<file path="config.mk">
export PLATFORM = asap7
export DESIGN_NAME = code_lock_core
export DESIGN_NICKNAME = d
export VERILOG_FILES = /design/src/rtl/code_lock_pkg.sv /design/src/rtl/ms_countdown.sv /design/src/rtl/code_lock_core.sv
export SDC_FILE = /design/constraint.sdc
export NUM_CORES = 1
export LEC_CHECK = 0
export ABC_AREA = 0
export BUFFER_PORTS_ARGS = -buffer_cell BUFx3_ASAP7_75t_R
export CAP_MARGIN = 40
export CORE_ASPECT_RATIO = 0.8
export CORE_MARGIN = 1
export CORE_UTILIZATION = 45
export CORNER = WC
export DETAILED_ROUTE_END_ITERATION = 10
export PLACE_DENSITY_LB_ADDON = 0.12
export SETUP_SLACK_MARGIN = 50.0
export SLEW_MARGIN = 20
export SYNTH_ARGS = -nofsm -noshare
export SYNTH_HDL_FRONTEND = slang
export SYNTH_SLANG_ARGS = --single-unit
</file>
<file path="constraint.sdc">
# times in ps, capacitances in fF
create_clock -name clk -period 1377 [get_ports clk]
set_input_delay 137.7 -clock clk [delete_from_list [all_inputs] [get_ports clk]]
set_output_delay 137.7 -clock clk [all_outputs]
set_load 0.5 [all_outputs]
</file>
<file path="src/rtl/code_lock_pkg.sv">
// Shared encodings for the code lock: game states, hint codes, countdown width.
package code_lock_pkg;

  localparam int unsigned TimeW = 20;

  typedef enum logic [1:0] {
    StSetup    = 2'd0,
    StArmed    = 2'd1,
    StDefused  = 2'd2,
    StExploded = 2'd3
  } lock_state_e;

  localparam logic [1:0] HintNone   = 2'b00;
  localparam logic [1:0] HintHigher = 2'b01;  // secret is higher than the guess
  localparam logic [1:0] HintLower  = 2'b10;  // secret is lower than the guess
  localparam logic [1:0] HintEqual  = 2'b11;

  // Operands are zero-extended to 8 bits so one helper serves every code width.
  function automatic logic [1:0] cmp_hint(logic [7:0] secret, logic [7:0] guess);
    if (secret == guess) return HintEqual;
    else if (secret > guess) return HintHigher;
    else return HintLower;
  endfunction

endpackage

</file>
<file path="src/rtl/ms_countdown.sv">
// Loadable saturating millisecond down-counter. A penalty amount and a one-tick
// decrement may land in the same cycle; the penalty is applied first.
// `zero` flags that this cycle's decrement lands on zero (the count shows it next cycle).
module ms_countdown #(
  parameter int unsigned Width = 20
) (
  input  logic             clk,
  input  logic             reset,
  input  logic             load,
  input  logic [Width-1:0] load_val,
  input  logic             dec_tick,
  input  logic [Width-1:0] dec_amount,
  input  logic             freeze,
  output logic [Width-1:0] count,
  output logic             zero
);

  logic [Width-1:0] count_q, count_d, after_pen, after_tick;
  logic             active;

  // Next count: load wins, otherwise saturating penalty then saturating tick.
  always_comb begin
    after_pen  = (count_q >= dec_amount) ? count_q - dec_amount : '0;
    after_tick = (dec_tick && after_pen != '0) ? after_pen - 1'b1 : after_pen;
    active     = !freeze && (dec_tick || dec_amount != '0);
    count_d    = count_q;
    if (load) count_d = load_val;
    else if (active) count_d = after_tick;
    zero = !load && active && (after_tick == '0);
  end

  // Count register with synchronous reset.
  always_ff @(posedge clk) begin
    if (reset) count_q <= '0;
    else count_q <= count_d;
  end

  assign count = count_q;

endmodule

</file>
<file path="src/rtl/code_lock_core.sv">
// Multi-stage code lock with per-stage attempt limit and a millisecond countdown.
// Optional feature: define CODE_LOCK_PENALTY_EN to deduct PENALTY_MS per wrong guess.
module code_lock_core
  import code_lock_pkg::*;
#(
  parameter int unsigned NUM_STAGES = 2,
  parameter int unsigned CODE_W     = 4,
  parameter int unsigned MAX_TRIES  = 7,
  parameter int unsigned TIME_MS    = 90000,
  parameter int unsigned PENALTY_MS = 5000,
  localparam int unsigned StageW    = $clog2(NUM_STAGES + 1)
) (
  input  logic                         clk,
  input  logic                         reset,
  input  logic                         tick_1ms,
  input  logic                         start,
  input  logic                         enter,
  input  logic [NUM_STAGES*CODE_W-1:0] setup_code,
  input  logic [CODE_W-1:0]            guess,
  output logic [1:0]                   state,
  output logic [StageW-1:0]            stage,
  output logic [3:0]                   tries_left,
  output logic [TimeW-1:0]             time_left_ms,
  output logic [CODE_W-1:0]            last_guess,
  output logic [1:0]                   hint_cmp,
  output logic                         hint_parity,
  output logic                         guess_strobe
);

`ifdef CODE_LOCK_PENALTY_EN
  localparam bit PenaltyEn = 1'b1;
`else
  localparam bit PenaltyEn = 1'b0;
`endif

  lock_state_e                  state_q, state_d;
  logic [StageW-1:0]            stage_q, stage_d;
  logic [3:0]                   tries_q, tries_d;
  logic [CODE_W-1:0]            last_q, last_d, secret;
  logic [1:0]                   hint_q, hint_d;
  logic                         strobe_q, strobe_d;
  logic [NUM_STAGES*CODE_W-1:0] codes_q, codes_d;
  logic                         armed, match, wrong, last_stage;
  logic                         cd_load, cd_tick, cd_zero;
  logic [TimeW-1:0]             cd_amount, time_q;

  // Secret of the active stage; zero once every stage is done.
  always_comb begin
    secret = '0;
    for (int k = 0; k < NUM_STAGES; k++) begin
      if (stage_q == StageW'(k)) secret = codes_q[k*CODE_W +: CODE_W];
    end
  end

  assign armed      = (state_q == StArmed);
  assign match      = (guess == secret);
  assign wrong      = armed && enter && !match;
  assign last_stage = (stage_q == StageW'(NUM_STAGES - 1));
  assign cd_load    = (state_q == StSetup) && start;
  assign cd_tick    = armed && tick_1ms;
  assign cd_amount  = (PenaltyEn && wrong) ? TimeW'(PENALTY_MS) : '0;

  ms_countdown #(
    .Width(TimeW)
  ) u_countdown (
    .clk       (clk),
    .reset     (reset),
    .load      (cd_load),
    .load_val  (TimeW'(TIME_MS)),
    .dec_tick  (cd_tick),
    .dec_amount(cd_amount),
    .freeze    (!armed),
    .count     (time_q),
    .zero      (cd_zero)
  );

  // Game FSM: arming, guess evaluation, stage advance and explosion.
  always_comb begin
    state_d  = state_q;
    stage_d  = stage_q;
    tries_d  = tries_q;
    last_d   = last_q;
    hint_d   = hint_q;
    strobe_d = 1'b0;
    codes_d  = codes_q;
    unique case (state_q)
      StSetup: begin
        if (start) begin
          codes_d = setup_code;
          tries_d = 4'(MAX_TRIES);
          stage_d = '0;
          state_d = StArmed;
        end
      end
      StArmed: begin
        if (enter) begin
          last_d   = guess;
          strobe_d = 1'b1;
          hint_d   = cmp_hint(8'(secret), 8'(guess));
        end
        // Running out of time overrides whatever the guess would have done.
        if (cd_zero) begin
          state_d = StExploded;
        end else if (enter && match) begin
          stage_d = stage_q + 1'b1;
          if (last_stage) begin
            state_d = StDefused;
          end else begin
            tries_d = 4'(MAX_TRIES);
            last_d  = '0;
            hint_d  = HintNone;
          end
        end else if (enter) begin
          if (tries_q == 4'd0) state_d = StExploded;
          else tries_d = tries_q - 4'd1;
        end
      end
      default: ;  // StDefused / StExploded hold until reset
    endcase
  end

  // State registers with synchronous reset.
  always_ff @(posedge clk) begin
    if (reset) begin
      state_q  <= StSetup;
      stage_q  <= '0;
      tries_q  <= '0;
      last_q   <= '0;
      hint_q   <= HintNone;
      strobe_q <= 1'b0;
      codes_q  <= '0;
    end else begin
      state_q  <= state_d;
      stage_q  <= stage_d;
      tries_q  <= tries_d;
      last_q   <= last_d;
      hint_q   <= hint_d;
      strobe_q <= strobe_d;
      codes_q  <= codes_d;
    end
  end

  assign state        = state_q;
  assign stage        = stage_q;
  assign tries_left   = tries_q;
  assign time_left_ms = time_q;
  assign last_guess   = last_q;
  assign hint_cmp     = hint_q;
  assign hint_parity  = ^secret;
  assign guess_strobe = strobe_q;

endmodule

</file>
==> impl_metrics.py <==
metrics = {
    "synth": {
        "synth_cell_types": 36,
        "async_flop_share_pct": 0,
        "synth_area_leader_cell": "DFFHQNx1",
        "synth-seq-cells": 43,
        "synth_nets": 368,
        "yosys_warnings": 1,
        "yosys.cell_count.top_type": "INVx1",
        "ys.flop_type": "DFFHQNx1",
        "syn_area_um2": 41.96,
        "netlist.area_leader.share_pct": 29.88,
        "netlist_instances": 351,
        "yosysSeqAreaShare_pct": 29.88,
        "synth.area.top_cells": "DFFHQNx1 (30%), OA211x2 (6.7%), XNOR2x2 (6.1%)",
        "avgSynthCellArea_um2": 0.1195,
        "synthTopCellsByCount": "INVx1 (52), DFFHQNx1 (43), BUFx2 (28), OA211x2 (24)",
    },
    "sta": {
        "tns_ps": 0,
        "period_share_pct": 57.26,
        "worst_pin_slew_ps": 216.0,
        "relSlewSlack_pct": 32.51,
        "slew_violations": 0,
        "hold_viol_final": 0,
        "rsz0062_at_grt": "no",
        "fin_worst_skew_ps": 5.597,
        "fmax_mhz": 1268,
        "setup_ws_ps": 588.6,
        "finalSetupViolations": 0,
        "fin_crit_ps": 788.4,
    },
    "drt": {
        "wl_m3_um": 373,
        "postRouteAntennaNets": 0,
        "routed-wl-m4_um": 103,
        "via_per_inst": 7.179,
        "drtIter0Drc": 95,
        "routed_wl_um": 894,
        "dr.pass1.iters": 4,
        "highest_layer": "M5",
        "wire_per_inst_um": 2.027,
        "drc": 0,
        "wl_m2_um": 381,
        "vias": 3166,
    },
    "floorplanning": {
        "dieWidth_um": 12.80,
        "die-area_um2": 136.1,
        "die-height_um": 10.64,
        "core_area_um2": 89.94,
        "io_pins": 53,
        "core.rowCount": 31,
        "start_util_pct": 46.65,
    },
    "clock_tree": {
        "ctsHoldBuffers": 0,
        "cts_tree": "built",
        "cts_buffer_depth": 2,
        "path_clk_slew_ps": 41,
        "cts_resized": 0,
        "htreeDepth": 2,
        "cts_buffers": 5,
        "cts.sinks": 43,
        "clk_latency_ps": 83,
        "clockRootBuffer": "BUFx4",
        "postCtsSetupBuffers": 0,
    },
    "placement": {
        "io_buffers": 52,
        "place_area_um2": 45.75,
        "gp_congestion": 0.5970,
        "place_ws_ps": 598.3,
        "dpl.hpwl_um": 671.6,
    },
    "worst_setup_path": {
        "worstPathArrival_ps": 870,
        "crit_path_start_kind": "flop",
        "crit_required_ps": 1458,
        "critPathMaxFanout": 12,
        "endpoint_kind": "flop",
        "rr_worst_depth": 8,
        "cpPeakStageDelay_ps": 132,
        "crit_chain": "AND4x2 > AND4x1 > AOI211x1 > XNOR2x1 > OR4x1 > OR5x1 > OA211x2 > OA221x2",
        "slowest_stage": "OR5x1",
        "r2r_end": "tries_left[2]$_SDFFE_PP0P_",
        "reg2reg_from": "u_countdown.count[1]$_SDFFE_PP0P_",
        "reg2reg_slack_ps": 589,
        "critPathKind": "flop to flop",
    },
    "finish": {
        "area_growth_pct": 11.95,
        "final_cell_area_um2": 46.98,
        "antenna_cells": 0,
        "final_layout_size_suffix_gt1_share_pct": 39.31,
        "final_nets": 395,
    },
    "min_path": {
        "hold_depth": 2,
        "min_from": "reset",
        "hp-class": "primary input to flop",
        "holdPathEnd": "state[0]$_SDFFE_PP0P_",
    },
    "global_route": {
        "grt_pass1_wl_um": 1414,
        "first_global_vias": 2925,
        "grt_overflow_total": 0,
        "grt.total_usage_pct": 8.088,
        "grt_max_degree": 22,
    },
    "power_and_ir_drop": {
        "ir_drop_uv": 1000,
        "p_leak_nw": 603.0,
        "power_density_nw_per_um2": 2245,
        "power_mw": 0.1055,
    },
    "flow_run": {
        "max-cap-violations": 0,
    },
    "run_status": {
        "status": "finished, final reports clean",
    },
}
## worst max-delay path: cells and delay by family (launching register included)
kind	cells	cell delay [ps]
compound gates	3	221
xor+xnor	1	52
flops	1	123
simple gates	4	388
## layout make-up
cell class                      count  area [µm²]
Tap cell                           62       1.808
Timing Repair Buffer               52       4.549
Clock buffer                        8       1.225
Sequential cell                    43       12.54
Multi-Input combinational cell    224       24.58
Inverter                           52       2.274
Fill cell                         507       42.97
## cells by family after synthesis
kind of cell / synth area share (%)
buf+inv: 11.54
fa+ha+maj: 0.3127
compound gates: 21.61
simple gates: 29.36
flops: 29.88
xor+xnor: 7.297
## power breakdown
part | switching (mW) | total [mW] | internal (mW)
logic | 0.0198 | 0.0433 | 0.0231
registers | 0.00411 | 0.0384 | 0.0341
clock network | 0.00996 | 0.0237 | 0.0138
## registers in the layout, indices dropped and copies added (netlist names)
name / flops
codes_q: 8
u_countdown.count: 20
stage: 2
state: 2
hint_cmp: 2
tries_left: 4
last_guess: 4
guess_strobe: 1
## worst max-delay path by stage
stage / start / end / slack, ps
final: u_countdown.count[1]$_SDFFE_PP0P_ / tries_left[2]$_SDFFE_PP0P_ / 589
after global routing: u_countdown.count[1]$_SDFFE_PP0P_ / tries_left[2]$_SDFFE_PP0P_ / 571
after CTS: u_countdown.count[1]$_SDFFE_PP0P_ / tries_left[2]$_SDFFE_PP0P_ / 594
after detailed placement: u_countdown.count[1]$_SDFFE_PP0P_ / tries_left[2]$_SDFFE_PP0P_ / 598
after global placement: u_countdown.count[1]$_SDFFE_PP0P_ / tries_left[2]$_SDFFE_PP0P_ / 611
after floorplan: u_countdown.count[1]$_SDFFE_PP0P_ / tries_left[0]$_SDFFE_PP0P_ / 725
## metal layers
metal  GRT usage (%)  up-vias
M1                 -     1250
M2             20.89     1660
M3             13.80      216
M4             2.531       40
M5             2.386        0
M6                 0        0
M7                 0        -
## per-stage QoR
step | util (%) | hold WS [ps] | std cells
6_report | 52.23 | 91.46 | 441
5_1_grt | 52.23 | 92.25 | 441
4_1_cts | 52.23 | 91.86 | 441
3_5_place_dp | 50.87 | 94.10 | 433
3_3_place_gp | 50.87 | 95.28 | 433
2_1_floorplan | - | 90.90 | 351
## placed cells by master, fill, tap and decap left out, types with 5 or more instances in the layout
cell | Yosys | final
XNOR2x2 | 16 | 16
BUFx4 | 0 | 5
OR2x2 | 6 | 6
AND2x2 | 20 | 20
AND5x1 | 5 | 5
AND3x1 | 21 | 21
OA21x2 | 14 | 14
AOI21x1 | 10 | 10
BUFx3 | 1 | 52
AND4x1 | 14 | 14
OR3x1 | 13 | 13
INVx1 | 52 | 52
NAND2x1 | 21 | 21
DFFHQNx1 | 43 | 43
AO21x1 | 11 | 11
OA211x2 | 24 | 24
NOR2x1 | 11 | 11
Power figures use the tool's default switching activity.
